This run uses the IHP SG13G2 PDK with a modified .lib file. The gates' delay, capacitance and power values were changed, so the results differ from those of the original IHP SG13G2. The other PDK files (.lef, .gds, wire RC) are unchanged.

File: src/rtl/combo_lock_ctrl.sv
// ---------------------------------------------------------------------------
// combo_lock_ctrl
//   Keypad combination-lock controller. One-hot key presses from a debounced,
//   synchronised keypad are matched in order against a CODE_LEN-digit code.
//   The lock opens only when tryopen is raised after a complete, correct
//   entry. Adds an idle timeout during entry, consecutive failed-attempt
//   counting, and a timed lockout after MAX_FAILS failures.
//
//   Ports
//     clk         system clock, everything on the rising edge
//     rst         synchronous active-high reset; code is captured while high
//     code        CODE_LEN digits of DW bits, digit 0 (entered first) at LSBs
//     keypad      key levels, bit k high while key k is held
//     tryopen     open request level
//     unlock      lock released (registered)
//     fail        one-cycle pulse per failed attempt
//     locked_out  high while in lockout
//     progress    digits matched so far
//     fail_cnt    consecutive failed attempts
//
//   Build option
//     CODE_OFFSET_EN  when defined, dial-overshoot compensation is applied to
//                     the code as it is captured: even digits are expected
//                     one lower (0 wraps to KEYS-1), odd digits one higher
//                     (KEYS-1 wraps to 0). Undefined: digits used as given.
// ---------------------------------------------------------------------------
module combo_lock_ctrl #(
   parameter  int CODE_LEN    = 6,
   parameter  int KEYS        = 10,
   parameter  int MAX_FAILS   = 3,
   parameter  int TIMEOUT_CYC = 500,
   parameter  int LOCKOUT_CYC = 1000,
   localparam int DW          = $clog2(KEYS),
   localparam int PW          = $clog2(CODE_LEN + 1)
) (
   input  logic                   clk,
   input  logic                   rst,
   input  logic [CODE_LEN*DW-1:0] code,
   input  logic [KEYS-1:0]        keypad,
   input  logic                   tryopen,
   output logic                   unlock,
   output logic                   fail,
   output logic                   locked_out,
   output logic [PW-1:0]          progress,
   output logic [3:0]             fail_cnt
);

   localparam int             TMAX    = (TIMEOUT_CYC > LOCKOUT_CYC) ? TIMEOUT_CYC : LOCKOUT_CYC;
   localparam int             TW      = $clog2(TMAX + 1);
   localparam logic [DW:0]    KEYS_W  = (DW + 1)'(KEYS);
   localparam logic [DW-1:0]  KEY_TOP = DW'(KEYS - 1);

   typedef enum logic [2:0] {
      IDLE,
      ENTER,
      ARMED,
      OPEN,
      LOCKOUT
   } state_t;

   state_t                  stateQ;
   state_t                  nextState;
   logic [CODE_LEN*DW-1:0]  codeQ;
   logic [KEYS-1:0]         kpPrev;
   logic                    tryPrev;
   logic [TW-1:0]           timerQ;

   logic                    pressEv;
   logic                    oneHot;
   logic [DW-1:0]           keyIdx;
   logic [DW-1:0]           expDigit;
   logic                    digitOk;
   logic                    match;
   logic                    mismatch;
   logic                    tryRise;
   logic                    timeoutHit;
   logic                    lockDone;
   logic [TW-1:0]           timerInc;
   logic [PW-1:0]           progInc;
   logic [3:0]              failInc;

   logic [TW-1:0]           timerD;
   logic [PW-1:0]           progressD;
   logic [3:0]              failCntD;
   logic                    failD;
   logic                    doFail;
   logic                    unlockD;
   logic                    lockedOutD;

   // The code is latched only while reset is held. With overshoot
   // compensation enabled the expected digits are precomputed here so the
   // matcher never has to know about the offset. Digits that are already out
   // of range are left alone so they still never match.
   function automatic logic [CODE_LEN*DW-1:0] captureCode(input logic [CODE_LEN*DW-1:0] raw);
      logic [CODE_LEN*DW-1:0] res;
      res = raw;
`ifdef CODE_OFFSET_EN
      for (int i = 0; i < CODE_LEN; i++) begin
         logic [DW-1:0] d;
         d = raw[i*DW +: DW];
         if ({1'b0, d} < KEYS_W) begin
            if ((i % 2) == 0)
               res[i*DW +: DW] = (d == '0) ? KEY_TOP : d - DW'(1);
            else
               res[i*DW +: DW] = (d == KEY_TOP) ? '0 : d + DW'(1);
         end
      end
`endif
      return res;
   endfunction

   // Index of the highest set key. Only meaningful when the press is one-hot;
   // multi-hot presses are rejected separately regardless of this value.
   always_comb begin
      keyIdx = '0;
      for (int k = 0; k < KEYS; k++) begin
         if (keypad[k])
            keyIdx = DW'(k);
      end
   end

   // Digit the keypad must produce next, selected by how far entry has got.
   // progress equals CODE_LEN only in ARMED/OPEN, where no digit is expected.
   always_comb begin
      expDigit = '0;
      for (int i = 0; i < CODE_LEN; i++) begin
         if (progress == PW'(i))
            expDigit = codeQ[i*DW +: DW];
      end
   end

   // Event decode. A press is a transition from no key to some key, so held
   // keys and releases are silent. The timer helpers saturate rather than wrap.
   always_comb begin
      pressEv    = (keypad != '0) && (kpPrev == '0);
      oneHot     = (keypad & (keypad - KEYS'(1))) == '0;
      digitOk    = oneHot && ({1'b0, expDigit} < KEYS_W) && (keyIdx == expDigit);
      match      = pressEv && digitOk;
      mismatch   = pressEv && !digitOk;
      tryRise    = tryopen && !tryPrev;
      timeoutHit = (timerQ == TW'(TIMEOUT_CYC - 1));
      lockDone   = (timerQ == TW'(LOCKOUT_CYC - 1));
      timerInc   = (timerQ == '1) ? timerQ : timerQ + TW'(1);
      progInc    = progress + PW'(1);
      failInc    = fail_cnt + 4'd1;
   end

   // Next-state logic. Every transition is decided from the inputs sampled on
   // the current edge. Failed attempts from any state funnel through doFail so
   // a press and a tryopen rise on the same edge give only one fail pulse.
   // In ARMED a press takes priority over tryopen: any extra key after the
   // full code voids the entry.
   always_comb begin
      nextState = stateQ;
      timerD    = timerQ;
      progressD = progress;
      failCntD  = fail_cnt;
      failD     = 1'b0;
      doFail    = 1'b0;

      unique case (stateQ)
         IDLE: begin
            timerD    = '0;
            progressD = '0;
            if (match) begin
               progressD = PW'(1);
               nextState = (CODE_LEN == 1) ? ARMED : ENTER;
            end else if (mismatch) begin
               doFail = 1'b1;
            end
         end

         ENTER: begin
            if (mismatch || tryRise) begin
               doFail = 1'b1;
            end else if (match) begin
               progressD = progInc;
               timerD    = '0;
               if (progInc == PW'(CODE_LEN))
                  nextState = ARMED;
            end else if (timeoutHit) begin
               nextState = IDLE;
               progressD = '0;
               timerD    = '0;
            end else begin
               timerD = timerInc;
            end
         end

         ARMED: begin
            if (pressEv) begin
               doFail = 1'b1;
            end else if (tryopen) begin
               nextState = OPEN;
               failCntD  = '0;
               timerD    = '0;
            end else if (timeoutHit) begin
               nextState = IDLE;
               progressD = '0;
               timerD    = '0;
            end else begin
               timerD = timerInc;
            end
         end

         OPEN: begin
            timerD = '0;
            if (!tryopen) begin
               nextState = IDLE;
               progressD = '0;
            end
         end

         LOCKOUT: begin
            if (lockDone) begin
               nextState = IDLE;
               failCntD  = '0;
               timerD    = '0;
            end else begin
               timerD = timerInc;
            end
         end

         default: begin
            nextState = IDLE;
            timerD    = '0;
            progressD = '0;
         end
      endcase

      if (doFail) begin
         failD     = 1'b1;
         progressD = '0;
         timerD    = '0;
         failCntD  = failInc;
         nextState = (failInc >= 4'(MAX_FAILS)) ? LOCKOUT : IDLE;
      end
   end

   // Registered state-dependent outputs are derived from the state being
   // entered, so they change on the same edge as the transition.
   always_comb begin
      unlockD    = (nextState == OPEN);
      lockedOutD = (nextState == LOCKOUT);
   end

   // State and output registers. The keypad and tryopen history registers
   // keep sampling during reset, so a key or request held across reset is
   // seen as already held and produces no event until released and pressed
   // again. With nothing held they read zero after reset.
   always_ff @(posedge clk) begin
      kpPrev  <= keypad;
      tryPrev <= tryopen;
      if (rst) begin
         stateQ     <= IDLE;
         codeQ      <= captureCode(code);
         timerQ     <= '0;
         progress   <= '0;
         fail_cnt   <= '0;
         fail       <= 1'b0;
         unlock     <= 1'b0;
         locked_out <= 1'b0;
      end else begin
         stateQ     <= nextState;
         timerQ     <= timerD;
         progress   <= progressD;
         fail_cnt   <= failCntD;
         fail       <= failD;
         unlock     <= unlockD;
         locked_out <= lockedOutD;
      end
   end

endmodule

File: config.mk
export PLATFORM = ihp-sg13g2
export DESIGN_NAME = combo_lock_ctrl
export DESIGN_NICKNAME = d
export VERILOG_FILES = /design/src/rtl/combo_lock_ctrl.sv
export SDC_FILE = /design/constraint.sdc
export NUM_CORES = 1
export LEC_CHECK = 0
export BUFFER_PORTS_ARGS = -buffer_cell sg13g2_buf_2
export CORE_MARGIN = 25
export CORE_UTILIZATION = 35
export CTS_BUF_LIST = sg13g2_buf_4 sg13g2_buf_8 sg13g2_buf_16
export DETAILED_ROUTE_END_ITERATION = 7
export LIB_FILES = /design/modified/sg13g2_stdcell_typ_1p20V_25C.lib
export PLACE_DENSITY = 0.59
export RECOVER_POWER = 50
export SLEW_MARGIN = 20
export SYNTH_ARGS = -nofsm -noshare
export SYNTH_HDL_FRONTEND = slang
export SYNTH_SLANG_ARGS = --single-unit
File: constraint.sdc
create_clock -name clk -period 2.94 [get_ports clk]
set_input_delay 0.294 -clock clk [delete_from_list [all_inputs] [get_ports clk]]
set_output_delay 0.294 -clock clk [all_outputs]
set_load 0.05 [all_outputs]
File: ihp-sg13g2_excerpts/config.mk
# Some lines of ihp-sg13g2/config.mk
# A value set with ?= is a default, which the design's own settings replace.
export DONT_USE_CELLS += \
sg13g2_lgcp_1 \
sg13g2_sighold \
sg13g2_slgcp_1 \
sg13g2_dfrbp_2
export CORE_MARGIN ?= 17.5
export PLACE_DENSITY ?= 0.65
export MIN_ROUTING_LAYER    ?= Metal2
export MAX_ROUTING_LAYER    ?= Metal5
File: ihp-sg13g2_excerpts/tech.lef
# Some lines of ihp-sg13g2/lef/sg13g2_tech.lef
LAYER Metal1
  TYPE ROUTING ;
  DIRECTION HORIZONTAL ;
  PITCH 0.42 ;
  WIDTH 0.16 ;
END Metal1
LAYER Metal2
  TYPE ROUTING ;
  DIRECTION VERTICAL ;
  PITCH 0.48 ;
  WIDTH 0.20 ;
END Metal2
LAYER Metal3
  TYPE ROUTING ;
  DIRECTION HORIZONTAL ;
  PITCH 0.42 ;
  WIDTH 0.20 ;
END Metal3
LAYER Metal4
  TYPE ROUTING ;
  DIRECTION VERTICAL ;
  PITCH 0.48 ;
  WIDTH 0.20 ;
END Metal4
LAYER Metal5
  TYPE ROUTING ;
  DIRECTION HORIZONTAL ;
  PITCH 0.42 ;
  WIDTH 0.20 ;
END Metal5
# Some lines of ihp-sg13g2/lef/sg13g2_stdcell.lef
SITE CoreSite
  CLASS CORE ;
  SIZE 0.48 BY 3.78 ;
END CoreSite
File: ihp-sg13g2_excerpts/setRC.tcl
# Some lines of ihp-sg13g2/setRC.tcl
# Resistance in kohm and capacitance in pF, per um of wire. Final timing uses extracted values instead.
set_layer_rc -layer Metal2 -resistance 2.53519E-03 -capacitance 1.69121E-04
set_layer_rc -layer Metal3 -resistance 1.54329E-03 -capacitance 1.82832E-04
set_layer_rc -layer Metal4 -resistance 6.31424E-04 -capacitance 1.66454E-04
set_layer_rc -layer Metal5 -resistance 6.84051E-04 -capacitance 8.57431E-05
set_wire_rc -signal -resistance 2.07259E-03 -capacitance 1.73072E-04
set_wire_rc -clock -resistance 2.48603E-03 -capacitance 1.44812E-04
File: ihp-sg13g2_excerpts/modified/cells.lib
/* Modified .lib (not the original IHP SG13G2 values) */
/* Excerpt of the modified library that the flow read. It holds, for a selection of cell families,
   the type with the most total area after synthesis (run 1). It also covers part of the worst setup
   path after layout (run 1). Some of that path's arcs have their delay table, with only the index
   points near the path's slews and loads. The other tables are samples, cut to their first index
   points. Other cells, attributes and tables are omitted. */
/* /design/modified/sg13g2_stdcell_typ_1p20V_25C.lib (modified) */
library (sg13g2_stdcell_typ_1p20V_25C) {
  delay_model : table_lookup;
  capacitive_load_unit (1,pf);
  leakage_power_unit : "1pW";
  time_unit : "1ns";
  voltage_unit : "1V";
  input_threshold_pct_fall : 50;
  input_threshold_pct_rise : 50;
  nom_voltage : 1.2;
  output_threshold_pct_fall : 50;
  output_threshold_pct_rise : 50;
  slew_lower_threshold_pct_fall : 20;
  slew_lower_threshold_pct_rise : 20;
  slew_upper_threshold_pct_fall : 80;
  slew_upper_threshold_pct_rise : 80;
  power_lut_template (POWER_7x7ds1) {
    variable_1 : input_transition_time;
    variable_2 : total_output_net_capacitance;
  }
  lu_table_template (TIMING_DELAY_7x7ds1) {
    variable_1 : input_net_transition;
    variable_2 : total_output_net_capacitance;
  }
  power_lut_template (passive_POWER_7x1ds1) {
    variable_1 : input_transition_time;
  }
  cell (sg13g2_a21oi_1) {
    area : 9.072;
    cell_leakage_power : 157.978;
    pin (Y) {
      direction : "output";
      function : "!((A1*A2)+B1)";
      max_capacitance : 0.3;
      internal_power () {
        related_pin : "B1";
        rise_power (POWER_7x7ds1) {
          index_1 ("0.0186, 0.0966, 0.174");
          index_2 ("0.001, 0.0234, 0.039");
          values ( \
            "0.00273393, 0.0032794, 0.00322908", \
            "0.00266146, 0.00297601, 0.00303457", \
            "0.0028492, 0.00288269, 0.00295523" \
          );
        }
      }
    }
    pin (A1) {
      direction : "input";
      capacitance : 0.00349615;
    }
    pin (A2) {
      direction : "input";
      capacitance : 0.00353741;
    }
    pin (B1) {
      direction : "input";
      capacitance : 0.00333882;
    }
  }
  cell (sg13g2_a21oi_2) {
    area : 14.5152;
    pin (Y) {
      direction : "output";
      function : "!((A1*A2)+B1)";
      max_capacitance : 0.6;
      timing () {
        related_pin : "A2";
        timing_sense : negative_unate;
        timing_type : combinational;
        cell_fall (TIMING_DELAY_7x7ds1) {
          index_1 ("0.0186, 0.0966");
          index_2 ("0.001, 0.0468");
          values ( \
            "0.0346163, 0.117236", \
            "0.0583954, 0.149015" \
          );
        }
      }
    }
    pin (A1) {
      direction : "input";
      capacitance : 0.00674313;
    }
    pin (A2) {
      direction : "input";
      capacitance : 0.00705312;
    }
    pin (B1) {
      direction : "input";
      capacitance : 0.00654253;
    }
  }
  cell (sg13g2_and2_1) {
    area : 9.072;
    cell_leakage_power : 116.969;
    pin (X) {
      direction : "output";
      function : "(A*B)";
      max_capacitance : 0.3;
      timing () {
        related_pin : "A";
        timing_sense : positive_unate;
        timing_type : combinational;
        cell_rise (TIMING_DELAY_7x7ds1) {
          index_1 ("0.0186, 0.0966");
          index_2 ("0.001, 0.0234");
          values ( \
            "0.0384525, 0.0783476", \
            "0.0571226, 0.0975821" \
          );
        }
      }
    }
    pin (A) {
      direction : "input";
      capacitance : 0.00239001;
    }
    pin (B) {
      direction : "input";
      capacitance : 0.00238395;
    }
  }
  cell (sg13g2_buf_1) {
    area : 7.2576;
    pin (X) {
      direction : "output";
      function : "A";
      max_capacitance : 0.3;
      timing () {
        related_pin : "A";
        timing_sense : positive_unate;
        timing_type : combinational;
        cell_rise (TIMING_DELAY_7x7ds1) {
          index_1 ("0.0186, 0.0966");
          index_2 ("0.001, 0.0234, 0.039");
          values ( \
            "0.0412517, 0.0957114, 0.13188", \
            "0.0688687, 0.123859, 0.160086" \
          );
        }
      }
    }
    pin (A) {
      direction : "input";
      capacitance : 0.00251236;
    }
  }
  cell (sg13g2_buf_8) {
    area : 23.5872;
    cell_leakage_power : 685.763;
    pin (X) {
      direction : "output";
      function : "A";
      max_capacitance : 2.4;
    }
    pin (A) {
      direction : "input";
      capacitance : 0.00950802;
    }
  }
  cell (sg13g2_dfrbpq_1) {
    area : 48.9888;
    cell_leakage_power : 786.195;
    pin (Q) {
      direction : "output";
      function : "IQ";
      max_capacitance : 0.3;
      timing () {
        related_pin : "CLK";
        timing_sense : non_unate;
        timing_type : rising_edge;
        cell_rise (TIMING_DELAY_7x7ds1) {
          index_1 ("0.0186, 0.0966");
          index_2 ("0.001, 0.0234, 0.039");
          values ( \
            "0.110982, 0.157305, 0.188059", \
            "0.137657, 0.184388, 0.215225" \
          );
        }
      }
    }
    pin (CLK) {
      direction : "input";
      capacitance : 0.00282507;
      internal_power () {
        rise_power (passive_POWER_7x1ds1) {
          index_1 ("0.0186, 0.0966, 0.174");
          values ( \
            "0.0086165, 0.00831519, 0.00833578" \
          );
        }
      }
    }
    pin (D) {
      direction : "input";
      capacitance : 0.00144801;
    }
    pin (RESET_B) {
      direction : "input";
      capacitance : 0.00518839;
    }
    ff (IQ,IQN) {
      clear : "RESET_B'";
      clocked_on : "CLK";
      next_state : "D";
    }
  }
  cell (sg13g2_inv_1) {
    area : 5.4432;
    cell_leakage_power : 46.6224;
    pin (Y) {
      direction : "output";
      function : "!(A)";
      max_capacitance : 0.3;
      timing () {
        related_pin : "A";
        timing_sense : negative_unate;
        timing_type : combinational;
        cell_rise (TIMING_DELAY_7x7ds1) {
          index_1 ("0.0186, 0.0966");
          index_2 ("0.001, 0.0234");
          values ( \
            "0.0180969, 0.0747093", \
            "0.0350534, 0.112094" \
          );
        }
      }
    }
    pin (A) {
      direction : "input";
      capacitance : 0.00243733;
    }
  }
  cell (sg13g2_mux2_1) {
    area : 18.144;
    cell_leakage_power : 335.021;
    pin (X) {
      direction : "output";
      function : "(!S*A0)+(S*A1)";
      max_capacitance : 0.3;
      internal_power () {
        related_pin : "S";
        rise_power (POWER_7x7ds1) {
          index_1 ("0.0186, 0.0966");
          index_2 ("0.001, 0.0234");
          values ( \
            "0.00717065, 0.00747132", \
            "0.00709849, 0.00738392" \
          );
        }
      }
    }
    pin (A0) {
      direction : "input";
      capacitance : 0.00311422;
    }
    pin (A1) {
      direction : "input";
      capacitance : 0.00323076;
    }
    pin (S) {
      direction : "input";
      capacitance : 0.00565635;
    }
  }
  cell (sg13g2_mux4_1) {
    area : 38.1024;
    pin (X) {
      direction : "output";
      function : "(A0*(!S0*!S1))+(A1*(S0*!S1))+(A2*(!S0*S1))+(A3*(S0*S1))";
      max_capacitance : 0.3;
      timing () {
        related_pin : "A2";
        timing_sense : positive_unate;
        timing_type : combinational;
        cell_fall (TIMING_DELAY_7x7ds1) {
          index_1 ("0.0186, 0.0966");
          index_2 ("0.001, 0.0234");
          values ( \
            "0.0968339, 0.143032", \
            "0.115043, 0.161247" \
          );
        }
      }
    }
    pin (A0) {
      direction : "input";
      capacitance : 0.00311629;
    }
    pin (A1) {
      direction : "input";
      capacitance : 0.00309091;
    }
    pin (A2) {
      direction : "input";
      capacitance : 0.00311478;
    }
    pin (A3) {
      direction : "input";
      capacitance : 0.00318395;
    }
    pin (S0) {
      direction : "input";
      capacitance : 0.00923863;
    }
    pin (S1) {
      direction : "input";
      capacitance : 0.00562022;
    }
  }
  cell (sg13g2_nand2_1) {
    area : 7.2576;
    cell_leakage_power : 112.931;
    pin (Y) {
      direction : "output";
      function : "!(A*B)";
      max_capacitance : 0.3;
    }
    pin (A) {
      direction : "input";
      capacitance : 0.00288593;
    }
    pin (B) {
      direction : "input";
      capacitance : 0.00297812;
    }
  }
  cell (sg13g2_nand2b_1) {
    area : 9.072;
    pin (Y) {
      direction : "output";
      function : "!(!A_N*B)";
      max_capacitance : 0.3;
      timing () {
        related_pin : "A_N";
        timing_sense : positive_unate;
        timing_type : combinational;
        cell_fall (TIMING_DELAY_7x7ds1) {
          index_1 ("0.0186, 0.0966, 0.174");
          index_2 ("0.001, 0.0234, 0.039");
          values ( \
            "0.0394697, 0.0999722, 0.140342", \
            "0.0597606, 0.120637, 0.161104", \
            "0.0723492, 0.133413, 0.173881" \
          );
        }
      }
    }
    pin (A_N) {
      direction : "input";
      capacitance : 0.00224218;
    }
    pin (B) {
      direction : "input";
      capacitance : 0.00302537;
    }
  }
  cell (sg13g2_nor2_1) {
    area : 7.2576;
    cell_leakage_power : 93.7036;
    pin (Y) {
      direction : "output";
      function : "!(A+B)";
      max_capacitance : 0.3;
    }
    pin (A) {
      direction : "input";
      capacitance : 0.0026758;
    }
    pin (B) {
      direction : "input";
      capacitance : 0.00256877;
    }
  }
  cell (sg13g2_nor4_2) {
    area : 21.7728;
    pin (Y) {
      direction : "output";
      function : "!(A+B+C+D)";
      max_capacitance : 0.6;
      timing () {
        related_pin : "C";
        timing_sense : negative_unate;
        timing_type : combinational;
        cell_rise (TIMING_DELAY_7x7ds1) {
          index_1 ("0.0186, 0.0966");
          index_2 ("0.001, 0.0468");
          values ( \
            "0.0548938, 0.219904", \
            "0.069099, 0.235577" \
          );
        }
      }
    }
    pin (A) {
      direction : "input";
      capacitance : 0.00506781;
    }
    pin (B) {
      direction : "input";
      capacitance : 0.0050311;
    }
    pin (C) {
      direction : "input";
      capacitance : 0.00499141;
    }
    pin (D) {
      direction : "input";
      capacitance : 0.00486989;
    }
  }
  cell (sg13g2_o21ai_1) {
    area : 9.072;
    cell_leakage_power : 113.976;
    pin (Y) {
      direction : "output";
      function : "!((A1+A2)*B1)";
      max_capacitance : 0.3;
      timing () {
        related_pin : "A1";
        timing_sense : negative_unate;
        timing_type : combinational;
        cell_rise (TIMING_DELAY_7x7ds1) {
          index_1 ("0.0186, 0.0966, 0.174");
          index_2 ("0.001, 0.0234");
          values ( \
            "0.0588205, 0.196792", \
            "0.0839065, 0.225308", \
            "0.100218, 0.249713" \
          );
        }
      }
    }
    pin (A1) {
      direction : "input";
      capacitance : 0.00306811;
    }
    pin (A2) {
      direction : "input";
      capacitance : 0.00303995;
    }
    pin (B1) {
      direction : "input";
      capacitance : 0.00292076;
    }
  }
  cell (sg13g2_or2_1) {
    area : 9.072;
    cell_leakage_power : 102.257;
    pin (X) {
      direction : "output";
      function : "(A+B)";
      max_capacitance : 0.3;
    }
    pin (A) {
      direction : "input";
      capacitance : 0.00204906;
    }
    pin (B) {
      direction : "input";
      capacitance : 0.00190661;
    }
  }
  cell (sg13g2_or3_1) {
    area : 12.7008;
    pin (X) {
      direction : "output";
      function : "(A+B+C)";
      max_capacitance : 0.3;
      timing () {
        related_pin : "B";
        timing_sense : positive_unate;
        timing_type : combinational;
        cell_fall (TIMING_DELAY_7x7ds1) {
          index_1 ("0.0186, 0.0966");
          index_2 ("0.001, 0.0234, 0.039, 0.0648");
          values ( \
            "0.0794263, 0.125918, 0.149378, 0.186111", \
            "0.0968886, 0.143547, 0.16726, 0.203922" \
          );
        }
      }
    }
    pin (A) {
      direction : "input";
      capacitance : 0.00215321;
    }
    pin (B) {
      direction : "input";
      capacitance : 0.00209793;
    }
    pin (C) {
      direction : "input";
      capacitance : 0.00199456;
    }
  }
  cell (sg13g2_tiehi) {
    area : 7.2576;
    cell_leakage_power : 70.26;
    pin (L_HI) {
      direction : "output";
      function : "1";
    }
  }
  cell (sg13g2_xnor2_1) {
    area : 14.5152;
    cell_leakage_power : 167.5;
    pin (Y) {
      direction : "output";
      function : "!(A^B)";
      max_capacitance : 0.3;
      timing () {
        related_pin : "A";
        timing_sense : non_unate;
        timing_type : combinational;
        cell_rise (TIMING_DELAY_7x7ds1) {
          index_1 ("0.0186, 0.0966");
          index_2 ("0.001, 0.0234");
          values ( \
            "0.0451488, 0.154724", \
            "0.0680084, 0.181424" \
          );
        }
      }
    }
    pin (A) {
      direction : "input";
      capacitance : 0.00539692;
    }
    pin (B) {
      direction : "input";
      capacitance : 0.00488478;
    }
  }
}
Results with the modified .lib:
* The excerpt's cells in the synthesized netlist (run 1)
** Cells by type
- dfrbpq_1 :: number 57, area 2792.4 sq um
- mux2_1 :: number 33, area 598.8 sq um
- a21oi_1 :: number 27, area 244.9 sq um
- o21ai_1 :: number 26, area 235.9 sq um
- nor2_1 :: number 29, area 210.5 sq um
- nand2_1 :: number 25, area 181.4 sq um
- inv_1 :: number 21, area 114.3 sq um
- nand2b_1 :: number 12, area 108.9 sq um
- nor4_2 :: number 5, area 108.9 sq um
- buf_8 :: number 4, area 94.3 sq um
- and2_1 :: number 8, area 72.6 sq um
- xnor2_1 :: number 4, area 58.1 sq um
- or2_1 :: number 5, area 45.4 sq um
- buf_1 :: number 6, area 43.5 sq um
- mux4_1 :: number 1, area 38.1 sq um
- a21oi_2 :: number 2, area 29.0 sq um
- or3_1 :: number 2, area 25.4 sq um
- tiehi :: number 1, area 7.3 sq um
- types not in the excerpt (15) :: number 76, area 836.2 sq um
- total :: number 344, area 5845.7 sq um

* Worst setup path after layout (run 1), arc by arc
With extracted wires. A load is pins plus wire; the timer also models wire resistance, so a delay can differ from the table's value at that load.
** Start of the path
- Path kind :: register to register
- Launch clock arrival :: 0.3795 ns
** Arcs
- dfrbpq_1 :: arc CLK to Q, edge in and out rise to rise, input wire delay 0.0000 ns, slew at the input 0.0264 ns, load capacitance 0.0311 pF, cell delay 0.1750 ns, output arrival 0.5545 ns
- buf_1 :: arc A to X, edge in and out rise to rise, input wire delay 0.0003 ns, slew at the input 0.0934 ns, load capacitance 0.0230 pF, cell delay 0.1216 ns, output arrival 0.6764 ns
- buf_1 :: arc A to X, edge in and out rise to rise, input wire delay 0.0002 ns, slew at the input 0.0835 ns, load capacitance 0.0357 pF, cell delay 0.1476 ns, output arrival 0.8242 ns
- mux2_1 :: arc S to X, edge in and out rise to fall, input wire delay 0.0004 ns, slew at the input 0.1254 ns, load capacitance 0.0064 pF, cell delay 0.1116 ns, output arrival 0.9362 ns
- mux4_1 :: arc A2 to X, edge in and out fall to fall, input wire delay 0.0001 ns, slew at the input 0.0248 ns, load capacitance 0.0096 pF, cell delay 0.1159 ns, output arrival 1.0522 ns
- nor4_2 :: arc C to Y, edge in and out fall to rise, input wire delay 0.0001 ns, slew at the input 0.0326 ns, load capacitance 0.0085 pF, cell delay 0.0844 ns, output arrival 1.1367 ns
- a21o_1 :: arc A2 to X, edge in and out rise to rise, input wire delay 0.0000 ns, slew at the input 0.0788 ns, load capacitance 0.0124 pF, cell delay 0.1245 ns, output arrival 1.2612 ns
- a21oi_2 :: arc A2 to Y, edge in and out rise to fall, input wire delay 0.0001 ns, slew at the input 0.0538 ns, load capacitance 0.0163 pF, cell delay 0.0741 ns, output arrival 1.3354 ns
- or3_1 :: arc B to X, edge in and out fall to fall, input wire delay 0.0003 ns, slew at the input 0.0655 ns, load capacitance 0.0261 pF, cell delay 0.1404 ns, output arrival 1.4761 ns
- nand2b_1 :: arc A_N to Y, edge in and out fall to fall, input wire delay 0.0002 ns, slew at the input 0.0624 ns, load capacitance 0.0206 pF, cell delay 0.1040 ns, output arrival 1.5803 ns
- buf_1 :: arc A to X, edge in and out fall to fall, input wire delay 0.0003 ns, slew at the input 0.0823 ns, load capacitance 0.0355 pF, cell delay 0.1348 ns, output arrival 1.7153 ns
- a221oi_1 :: arc C1 to Y, edge in and out fall to rise, input wire delay 0.0006 ns, slew at the input 0.0958 ns, load capacitance 0.0047 pF, cell delay 0.0999 ns, output arrival 1.8158 ns
** At the end point
- Arrival time :: 1.8159 ns
- Data required time :: 3.2286 ns
- Setup slack :: 1.4128 ns

Results with the modified .lib:
==> flow_metrics.env, run 1 <==
export IMPL_timing_critical_path_to_type="register"
export IMPL_regToRegStartpoint="progress[1]$_SDFFE_PP0P_"
export IMPL_worstSetupPathType="register to register"
export IMPL_die_h_um=179
export IMPL_syn_instance_count=344
export IMPL_run_status="finished, violations left"
export IMPL_critical_path_required_ns=3.23
export IMPL_grt_antenna_before_repair=0
export IMPL_die_x_um=179
export IMPL_syn_mean_instance_area_um2=17.0
export IMPL_rel_slew_slack_pct=88.3
export IMPL_metal3_wirelength_um=4790
export IMPL_synth_area_top_cells="dfrbpq_1 48%, mux2_1 10%, a21oi_1 4.2%"
export IMPL_cp_max_fo=8
export IMPL_antenna_violating_nets_post_route=0
export IMPL_cts_buffers=17
export IMPL_place_area_um2=6590
export IMPL_clkSinkCount=57
export IMPL_clock_transition_at_path_regs_ns=0.03
export IMPL_setup_viol_count_final=0
export IMPL_clk_path_buf_depth=2
export IMPL_track_usage_pct=5.09
export IMPL_timing_max_transition_violations_final=0
export IMPL_worst_r2r_cell_count=11
export IMPL_post_synth_instance_area_um2=5850
export IMPL_share_of_the_clock_period_used_by_the_worst_path_after_layout_pct=51.9
export IMPL_cp_common_cell="buf_1"
export IMPL_yosysWarnings=1
export IMPL_holdCritPathClass="input pin to register"
export IMPL_slowest_stage="dfrbpq_1"
export IMPL_fp_coreArea_um2=16000
export IMPL_synth_seq_cells=57
export IMPL_holdWs_ns=0.0360
export IMPL_first_iter_violations=175
export IMPL_start_kind="register"
export IMPL_holdPathStages=2
export IMPL_rsz0062_at_grt="false"
export IMPL_postLayoutCoreUtil_pct=47.7
export IMPL_crit_buf_inv=3
export IMPL_fin_skew_ns=0.00969
export IMPL_finalWorstPathRequiredPeriod_ns=1.53
export IMPL_synth_top_cell_by_area="dfrbpq_1"
export IMPL_min_from="code[13]"
export IMPL_synth_seq_area_share_pct=47.8
export IMPL_placementRows=33
export IMPL_detail_route_vias_per_cell=5.63
export IMPL_timing_reg2reg_setup_slack_ns=1.41
export IMPL_arrival_time_reported_for_the_critical_path_endpoint_ns=1.82
export IMPL_vias=2760
export IMPL_floorplan_initialDensity_pct=36.4
export IMPL_vdd_ir_drop_max_mv=5.34
export IMPL_detail_route_first_pass_iterations=4
export IMPL_maxCapViolCount=0
export IMPL_drt_drc=0
export IMPL_well_tap_count=0
export IMPL_maxUsedRoutingLayer="Metal4"
export IMPL_cts_tree="done"
export IMPL_maxClockFrequency_ghz=0.655
export IMPL_power_mw=1.88
export IMPL_grt_remaining_overflow=0
export IMPL_global_route_wire_length_before_repair_um=18200
export IMPL_worst_hold_path_endpoint="codeQ[13]$_DFFE_PP_"
export IMPL_h_tree_lvls=4
export IMPL_grt_start_max_net_pins=17
export IMPL_hold_violations=0
export IMPL_cpLargestDelayFamily="buffers and inverters"
export IMPL_areaGrowthSynthToFinish_pct=31.0
export IMPL_crit_path_cell_trace="buf_1, buf_1, mux2_1, mux4_1, nor4_2, a21o_1, a21oi_2, or3_1, nand2b_1, buf_1, a221oi_1"
export IMPL_io_buffer_count=46
export IMPL_tightest_slew_ns=0.292
export IMPL_yosysTopAreaCellShare_pct=47.8
export IMPL_violations_in_the_final_reports="max-fanout violations"
export IMPL_boundaryPins=47
export IMPL_nets=522
export IMPL_final_setup_tns_ns=0
export IMPL_route_detailed_wl_per_inst_um=22.7
export IMPL_first_global_vias=2950
export IMPL_detailed_place_hpwl_um=8770
export IMPL_wl_metal4_um=99
export IMPL_post_cts_resized=0
export IMPL_clk_insertion_delay_late_ns=0.39
export IMPL_number_of_max_fanout_violations_in_the_final_report=1
export IMPL_leakage_nw=691
export IMPL_critical_path_reg2reg_endpoint="timerQ[1]$_SDFFE_PP0P_"
export IMPL_wl_metal2_um=6220
export IMPL_crit_path_max_incr_delay_ns=0.17
export IMPL_detail_route_wirelength_um=11100
export IMPL_unique_masters_post_synth=33
export IMPL_antenna_diode_count=0
export IMPL_design_die_area_um2=32100
export IMPL_cell_at_the_root_of_the_clock_tree="buf_4"
export IMPL_fillCellCount=937
export IMPL_power_density_nw_per_um2=246
export IMPL_post_route_cell_area_um2=7660
export IMPL_replace_congestion=0.484
export IMPL_layout_drive_gt1_share_pct=11.4
export IMPL_ys_dominant_reg_cell="dfrbpq_1"
-- synthesized netlist by cell type, types with 2 or more instances --
cell,n
xnor2_1,4
buf_8,4
and2_1,8
nand3_1,12
and3_1,5
nor3_1,10
a21oi_2,2
inv_1,21
dfrbpq_1,57
or2_1,5
buf_1,6
nor4_2,5
nor4_1,6
or3_1,2
o21ai_1,26
and4_1,2
xor2_1,3
mux2_1,33
a21o_1,5
nor2_1,29
nand2_1,25
nand2b_1,12
nand4_1,3
a22oi_1,7
a221oi_1,7
buf_4,2
a21oi_1,27
nor2b_1,11
-- metal layers --
layer,up-vias,GRT usage [%]
Metal1,1490,-
Metal2,1238,12.9
Metal3,32,8.00
Metal4,0,0
Metal5,-,0
-- sequential cells by signal, indices dropped and copies added (netlist names), 2 cells and up --
name / cells
timerQ: 10
fail_cnt: 4
progress: 3
codeQ: 24
stateQ: 2
kpPrev: 10
-- through the flow --
step | cells | setup WS [ns]
after CTS | 486 | 1.40
after floorplan | 400 | 1.72
after global placement | 446 | 1.49
after detailed placement | 446 | 1.41
final | 490 | 1.41
after global routing | 490 | 1.26
-- power by group --
| group | total, mW | switching (mW) | internal, mW |
|---|---|---|---|
| Sequential | 0.857 | 0.0137 | 0.843 |
| Combinational | 0.100 | 0.0485 | 0.0519 |
| Clock | 0.927 | 0.312 | 0.614 |
| Total | 1.88 | 0.374 | 1.51 |
-- final cells by class --
cell class,instances,area [µm²],area share (%)
multi-input combinational,252,2750,35.9
clock inverter,7,38.1,0.498
sequential,57,2790,36.5
clock buffer,17,740,9.67
tie,57,414,5.40
timing repair buffer,79,813,10.6
inverter,21,114,1.49
-- worst register-to-register path, stage by stage, from the launching register on --
cell and delay [ns]:
dfrbpq_1 0.17, buf_1 0.12, buf_1 0.15, mux2_1 0.11, mux4_1 0.12, nor4_2 0.08, a21o_1 0.12, a21oi_2 0.07
or3_1 0.14, nand2b_1 0.10, buf_1 0.14, a221oi_1 0.10
-- cell usage in the layout, fill, tap and decap left out, drive strengths merged, types with 5 or more instances in the layout --
cell type and count:
nor4 11, mux2 33, nand2b 12, nand2 25, a221oi 7, a21oi 29, and3 5, and2 8
nor2b 11, dlygate4sd3 20, a22oi 7, nand3 12, tiehi 57, a21o 5, nor2 30, inv 28
dfrbpq 57, or2 5, o21ai 26, buf 76, nor3 10
-- how the worst max path moves through the flow --
stage                             endpoint                      from  depth (start not counted)
finish              timerQ[1]$_SDFFE_PP0P_  progress[1]$_SDFFE_PP0P_                         11
global route        timerQ[8]$_SDFFE_PP0P_  progress[1]$_SDFFE_PP0P_                         11
CTS                 timerQ[8]$_SDFFE_PP0P_  progress[1]$_SDFFE_PP0P_                         11
detailed placement  timerQ[1]$_SDFFE_PP0P_  progress[1]$_SDFFE_PP0P_                         11
global placement    timerQ[3]$_SDFFE_PP0P_                 keypad[5]                         10
floorplan           timerQ[4]$_SDFFE_PP0P_  progress[1]$_SDFFE_PP0P_                         11
-- logic make-up (layout without fill, tap and decap cells) --
group                     after synthesis  in the layout  synth area share, %
and+or+nand+nor                       137            137                 21.7
AOI/OAI and AO/OA                      74             74                 12.8
DFF                                    57             57                 47.8
muxes                                  34             34                 10.9
buffers and inverters                  34            124                 4.97
xor gates and xnor gates                7              7                 1.74
other                                   1             57                0.124
-- timing repair --
item,CTS,global route
setup buffers,0,0
hold buffers,16,4
endpoints found under the hold margin,16,4
endpoints found under the setup margin,0,0
(Power assumes the default switching activity.)
==> inputs of run 2 (changes only) <==
==> constraint.sdc (replaced) <==
create_clock -name clk -period 1.45 [get_ports clk]
set_input_delay 0.145 -clock clk [delete_from_list [all_inputs] [get_ports clk]]
set_output_delay 0.145 -clock clk [all_outputs]
set_load 0.05 [all_outputs]
Results with the modified .lib:
==> run 2 against run 1 <==
Net effect: the run still ends with max-fanout violations unresolved; combinational power rose by 130%; routed wire length grew 5.6%; total power increased by 110%; critical path type unchanged; highest routed layer unchanged.
==> flow_metrics.env, run 2 (synthesis results as in run 1) <==
export IMPL_finalWorstPathRequiredPeriod_ns=1.33
export IMPL_rel_slew_slack_pct=87.6
export IMPL_h_tree_lvls=4
export IMPL_share_of_the_clock_period_used_by_the_worst_path_after_layout_pct=91.9
export IMPL_first_iter_violations=136
export IMPL_clock_transition_at_path_regs_ns=0.03
export IMPL_power_density_nw_per_um2=485
export IMPL_slowest_stage="dfrbpq_1"
export IMPL_vias=2827
export IMPL_cpLargestDelayFamily="simple AND/OR/NAND/NOR gates"
export IMPL_route_detailed_wl_per_inst_um=23.0
export IMPL_replace_congestion=0.478
export IMPL_floorplan_initialDensity_pct=36.4
export IMPL_cp_max_fo=8
export IMPL_crit_buf_inv=2
export IMPL_die_h_um=179
export IMPL_clkSinkCount=57
export IMPL_detail_route_vias_per_cell=5.55
export IMPL_seq_area_um2=2790
export IMPL_fillCellCount=917
export IMPL_number_of_max_fanout_violations_in_the_final_report=1
export IMPL_crit_path_cell_trace="buf_1, nand2b_1, nand3_1, a22oi_1, xnor2_1, a21oi_2, or3_1, nand2b_1, buf_1, a221oi_1"
export IMPL_grt_antenna_before_repair=0
export IMPL_tightest_slew_ns=0.310
export IMPL_well_tap_count=0
export IMPL_wl_metal4_um=235
export IMPL_arrival_time_reported_for_the_critical_path_endpoint_ns=1.63
export IMPL_maxCapViolCount=0
export IMPL_clk_path_buf_depth=2
export IMPL_run_status="finished, violations left"
export IMPL_maxClockFrequency_ghz=0.750
export IMPL_track_usage_pct=5.26
export IMPL_maxUsedRoutingLayer="Metal4"
export IMPL_wl_metal2_um=6770
export IMPL_clk_insertion_delay_late_ns=0.39
export IMPL_cts_buffers=17
export IMPL_registers_top_by_ff_count="codeQ"
export IMPL_drt_drc=0
export IMPL_die_x_um=179
export IMPL_layout_drive_gt1_share_pct=12.4
export IMPL_hold_violations=0
export IMPL_holdCritPathClass="input pin to register"
export IMPL_design_die_area_um2=32100
export IMPL_grt_start_max_net_pins=17
export IMPL_cts_tree="done"
export IMPL_antenna_diode_count=0
export IMPL_nets=541
export IMPL_fp_coreArea_um2=16000
export IMPL_io_buffer_count=46
export IMPL_power_mw=3.86
export IMPL_most_common_layout_cells="57 x dfrbpq_1, 57 x tiehi, 38 x buf_2, 37 x dlygate4sd3_1, 33 x mux2_1"
export IMPL_boundaryPins=47
export IMPL_worstSetupPathType="register to register"
export IMPL_global_route_wire_length_before_repair_um=18600
export IMPL_grt_remaining_overflow=0
export IMPL_rsz0062_at_grt="false"
export IMPL_largestRegisters="codeQ: 24 flops, kpPrev: 10 flops, timerQ: 10 flops"
export IMPL_setup_viol_count_final=0
export IMPL_metal3_wirelength_um=4730
export IMPL_vdd_ir_drop_max_mv=9.16
export IMPL_timing_critical_path_to_type="register"
export IMPL_placementRows=33
export IMPL_crit_path_max_incr_delay_ns=0.19
export IMPL_final_setup_tns_ns=0
export IMPL_timing_max_transition_violations_final=0
export IMPL_fin_skew_ns=0.00294
export IMPL_detailed_place_hpwl_um=8890
export IMPL_start_kind="register"
export IMPL_violations_in_the_final_reports="max-fanout violations"
export IMPL_critical_path_required_ns=1.74
export IMPL_areaGrowthSynthToFinish_pct=36.3
export IMPL_detail_route_wirelength_um=11700
export IMPL_multi_input_area_um2=2760
export IMPL_holdWs_ns=0.153
export IMPL_largest_register_ffs=24
export IMPL_leakage_nw=678
export IMPL_first_global_vias=2921
export IMPL_detail_route_first_pass_iterations=4
export IMPL_cell_at_the_root_of_the_clock_tree="buf_4"
export IMPL_antenna_violating_nets_post_route=0
## run 2: cell type report
type | count | area share [%]
Multi-Input combinational cell | 252 | 34.6
Sequential cell | 57 | 35.0
Clock buffer | 17 | 9.29
Timing Repair Buffer | 98 | 14.0
Clock inverter | 7 | 0.478
Inverter | 21 | 1.43
Tie cell | 57 | 5.19
## run 2: stage by stage
stage / std cells / utilization (%) / instance area [µm²] / worst slack [ns]
final: 509 / 49.7 / 7970 / 0.117
after global routing: 509 / 49.7 / 7970 / 0.00300
after CTS: 508 / 49.8 / 7990 / 0.108
after detailed placement: 447 / 41.2 / 6610 / 0.0834
after global placement: 447 / 41.2 / 6610 / 0.134
after floorplan: 400 / - / 6250 / 0.228
## run 2: worst paths after layout
kind | slack, ns | start | endpoint | cells after the start
worst max register to register | 0.12 | progress[1]$_SDFFE_PP0P_ | timerQ[1]$_SDFFE_PP0P_ | 10
worst min-delay path | 0.15 | keypad[1] | kpPrev[1]$_DFF_P_ | 2
worst min register to register | 0.21 | codeQ[1]$_DFFE_PP_ | codeQ[1]$_DFFE_PP_ | 1
worst max-delay path | 0.12 | progress[1]$_SDFFE_PP0P_ | timerQ[1]$_SDFFE_PP0P_ | 10
## run 2: power by group
part           switching (mW)  internal, mW  total, mW
registers              0.0288          1.71       1.74
logic                   0.106         0.125      0.231
clock network           0.645          1.25       1.89
## run 2: routing by layer
metal   track usage, %  vias up
Metal3            7.67       47
Metal4               0        0
Metal2            14.1     1255
Metal5               0        -
Metal1               -     1525
## run 2: repair_timing
action	4_1_cts	5_1_grt
resized for setup	0	1
setup buffers	0	1
hold endpoints to repair	41	0
hold buffers	37	0
setup endpoints to repair	0	1
==> inputs of run 3 (changes only) <==
--- a/config.mk
+++ b/config.mk
@@ -7,11 +7,11 @@
 export LEC_CHECK = 0
 export BUFFER_PORTS_ARGS = -buffer_cell sg13g2_buf_2
 export CORE_MARGIN = 25
-export CORE_UTILIZATION = 35
+export CORE_UTILIZATION = 40
 export CTS_BUF_LIST = sg13g2_buf_4 sg13g2_buf_8 sg13g2_buf_16
 export DETAILED_ROUTE_END_ITERATION = 7
 export LIB_FILES = /design/modified/sg13g2_stdcell_typ_1p20V_25C.lib
-export PLACE_DENSITY = 0.59
+export PLACE_DENSITY = 0.66
 export RECOVER_POWER = 50
 export SLEW_MARGIN = 20
 export SYNTH_ARGS = -nofsm -noshare
==> constraint.sdc (replaced) <==
create_clock -name clk -period 1.6 [get_ports clk]
set_input_delay 0.16 -clock clk [delete_from_list [all_inputs] [get_ports clk]]
set_output_delay 0.16 -clock clk [all_outputs]
set_load 0.05 [all_outputs]
Results with the modified .lib:
==> run 3 against run 2 <==
Net effect: the flow still finishes with violations (max-fanout violations); maximum frequency shrank 2.0%; routed wire length shrank 7.6%; die area shrank 9.1%; critical path type unchanged.
==> flow_metrics.env, run 3 (synthesis results as in run 1) <==
export IMPL_placementRows=31
export IMPL_drt_drc=0
export IMPL_multi_input_area_um2=2750
export IMPL_route_detailed_wl_per_inst_um=21.3
export IMPL_rsz0062_at_grt="false"
export IMPL_tightest_slew_ns=0.300
export IMPL_maxClockFrequency_ghz=0.735
export IMPL_clkSinkCount=57
export IMPL_vdd_ir_drop_max_mv=14.8
export IMPL_share_of_the_clock_period_used_by_the_worst_path_after_layout_pct=85.0
export IMPL_clk_path_buf_depth=2
export IMPL_run_status="finished, violations left"
export IMPL_worst_r2r_cell_count=10
export IMPL_cpLargestDelayFamily="compound AO/OA/AOI/OAI gates"
export IMPL_grt_remaining_overflow=0
export IMPL_timing_max_transition_violations_final=0
export IMPL_design_die_area_um2=29200
export IMPL_detailed_place_hpwl_um=8360
export IMPL_cts_buffers=17
export IMPL_maxCapViolCount=0
export IMPL_antenna_violating_nets_post_route=0
export IMPL_first_global_vias=2930
export IMPL_power_clock_fraction_pct=48.7
export IMPL_critical_path_required_ns=1.88
export IMPL_post_cts_resized=0
export IMPL_worst_hold_path_endpoint="kpPrev[5]$_DFF_P_"
export IMPL_detail_route_wirelength_um=10800
export IMPL_io_buffer_count=46
export IMPL_boundaryPins=47
export IMPL_finalWorstPathRequiredPeriod_ns=1.36
export IMPL_grt_antenna_before_repair=0
export IMPL_netSwitchingPower_mw=0.673
export IMPL_timing_reg2reg_setup_slack_ns=0.24
export IMPL_antenna_diode_count=0
export IMPL_detail_route_first_pass_iterations=4
export IMPL_clk_insertion_delay_late_ns=0.40
export IMPL_detail_route_vias_per_cell=5.47
export IMPL_number_of_max_fanout_violations_in_the_final_report=1
export IMPL_power_density_nw_per_um2=437
export IMPL_die_h_um=171
export IMPL_power_mw=3.46
export IMPL_worstSetupPathType="register to register"
export IMPL_power_frac_seq_pct=45.4
export IMPL_slowest_stage="dfrbpq_1"
export IMPL_floorplan_initialDensity_pct=41.6
export IMPL_fp_coreArea_um2=14100
export IMPL_replace_congestion=0.485
export IMPL_intPower_mw=2.79
export IMPL_final_setup_tns_ns=0
export IMPL_clock_transition_at_path_regs_ns=0.03
export IMPL_nets=540
export IMPL_fillCellCount=759
export IMPL_grt_start_max_net_pins=17
export IMPL_seq_area_um2=2790
export IMPL_holdPathStages=2
export IMPL_power_switching_share_pct=19.4
export IMPL_crit_buf_inv=2
export IMPL_registers_top_by_ff_count="codeQ"
export IMPL_most_common_layout_cells="57 x dfrbpq_1, 57 x tiehi, 36 x dlygate4sd3_1, 34 x buf_2, 33 x mux2_1"
export IMPL_fin_skew_ns=0.0115
export IMPL_rel_slew_slack_pct=88.0
export IMPL_cp_max_fo=7
export IMPL_comb_power_share_pct=5.9
export IMPL_layout_drive_gt1_share_pct=11.4
export IMPL_track_usage_pct=5.32
export IMPL_largestRegisters="codeQ: 24 flops, kpPrev: 10 flops, timerQ: 10 flops"
export IMPL_crit_path_max_incr_delay_ns=0.16
export IMPL_min_from="keypad[5]"
export IMPL_holdCritPathClass="input pin to register"
export IMPL_cell_at_the_root_of_the_clock_tree="buf_4"
export IMPL_regToRegStartpoint="progress[0]$_SDFFE_PP0P_"
export IMPL_violations_in_the_final_reports="max-fanout violations"
export IMPL_timing_critical_path_to_type="register"
export IMPL_leakage_nw=530
export IMPL_die_x_um=171
export IMPL_largest_register_ffs=24
export IMPL_first_iter_violations=173
export IMPL_global_route_wire_length_before_repair_um=17500
export IMPL_h_tree_lvls=4
export IMPL_start_kind="register"
export IMPL_crit_path_cell_trace="buf_1, mux2_1, mux2_1, a22oi_1, xnor2_1, a21oi_2, or3_1, nand2b_1, buf_1, a221oi_1"
export IMPL_cts_tree="done"
export IMPL_arrival_time_reported_for_the_critical_path_endpoint_ns=1.64
export IMPL_vias=2777
export IMPL_well_tap_count=0
export IMPL_setup_viol_count_final=0
export IMPL_areaGrowthSynthToFinish_pct=35.8
export IMPL_critical_path_reg2reg_endpoint="timerQ[8]$_SDFFE_PP0P_"
export IMPL_hold_violations=0
-- run 3: final cells by class --
class / count / area share, %
tie: 57 / 5.21
clock inverter: 7 / 0.480
timing repair buffer: 97 / 13.8
clock buffer: 17 / 9.33
multi-input combinational: 252 / 34.6
inverter: 21 / 1.44
sequential: 57 / 35.2
-- run 3: metrics by stage --
stage | worst slack, ns | hold WS (ns) | utilization [%] | instance area (µm²) | std cells
6_report | 0.240 | 0.176 | 56.4 | 7940 | 508
4_1_cts | 0.233 | 0.157 | 56.7 | 7980 | 508
5_1_grt | 0.116 | 0.156 | 56.4 | 7940 | 508
3_3_place_gp | 0.286 | 0.201 | 47.0 | 6610 | 448
3_5_place_dp | 0.255 | 0.201 | 47.0 | 6610 | 448
2_1_floorplan | 0.378 | 0.183 | - | 6250 | 400
-- run 3: worst register-to-register path, stage by stage, from the launching register on --
cell and delay, ns:
dfrbpq_1 0.16, buf_1 0.12, mux2_1 0.10, mux2_1 0.06
a22oi_1 0.13, xnor2_1 0.13, a21oi_2 0.08, or3_1 0.14
nand2b_1 0.11, buf_1 0.11, a221oi_1 0.09
-- run 3: layer usage --
metal   track usage (%)  wire, µm  vias to the layer above
Metal5                0         0                        -
Metal4                0       191                        0
Metal3             8.18      4430                       51
Metal2             13.7      6220                     1195
Metal1                -         -                     1531
-- run 3: power by group through the flow --
stage / Sequential (mW) / Combinational (mW) / Clock [mW]
2_1_floorplan: 1.58 / 0.113 / 0
3_3_place_gp: 1.59 / 0.159 / 0
3_5_place_dp: 1.59 / 0.163 / 0
4_1_cts: 1.57 / 0.206 / 1.73
5_1_grt: 1.58 / 0.227 / 1.81
6_report: 1.57 / 0.203 / 1.69
-- run 3: worst max path at each step --
stage	from	endpoint	slack (ns)	cells past startpoint
final	progress[0]$_SDFFE_PP0P_	timerQ[8]$_SDFFE_PP0P_	0.24	10
after detailed placement	progress[0]$_SDFFE_PP0P_	timerQ[8]$_SDFFE_PP0P_	0.25	10
after floorplan	progress[1]$_SDFFE_PP0P_	timerQ[4]$_SDFFE_PP0P_	0.38	11
after global routing	progress[0]$_SDFFE_PP0P_	timerQ[8]$_SDFFE_PP0P_	0.12	10
after CTS	progress[0]$_SDFFE_PP0P_	timerQ[8]$_SDFFE_PP0P_	0.23	10
after global placement	progress[2]$_SDFFE_PP0P_	progress[1]$_SDFFE_PP0P_	0.29	8
-- run 3: timing repair --
action,4_1_cts,5_1_grt
endpoints found under the hold margin,43,0
hold buffers,36,0
setup buffers,0,0
endpoints found under the setup margin,0,0
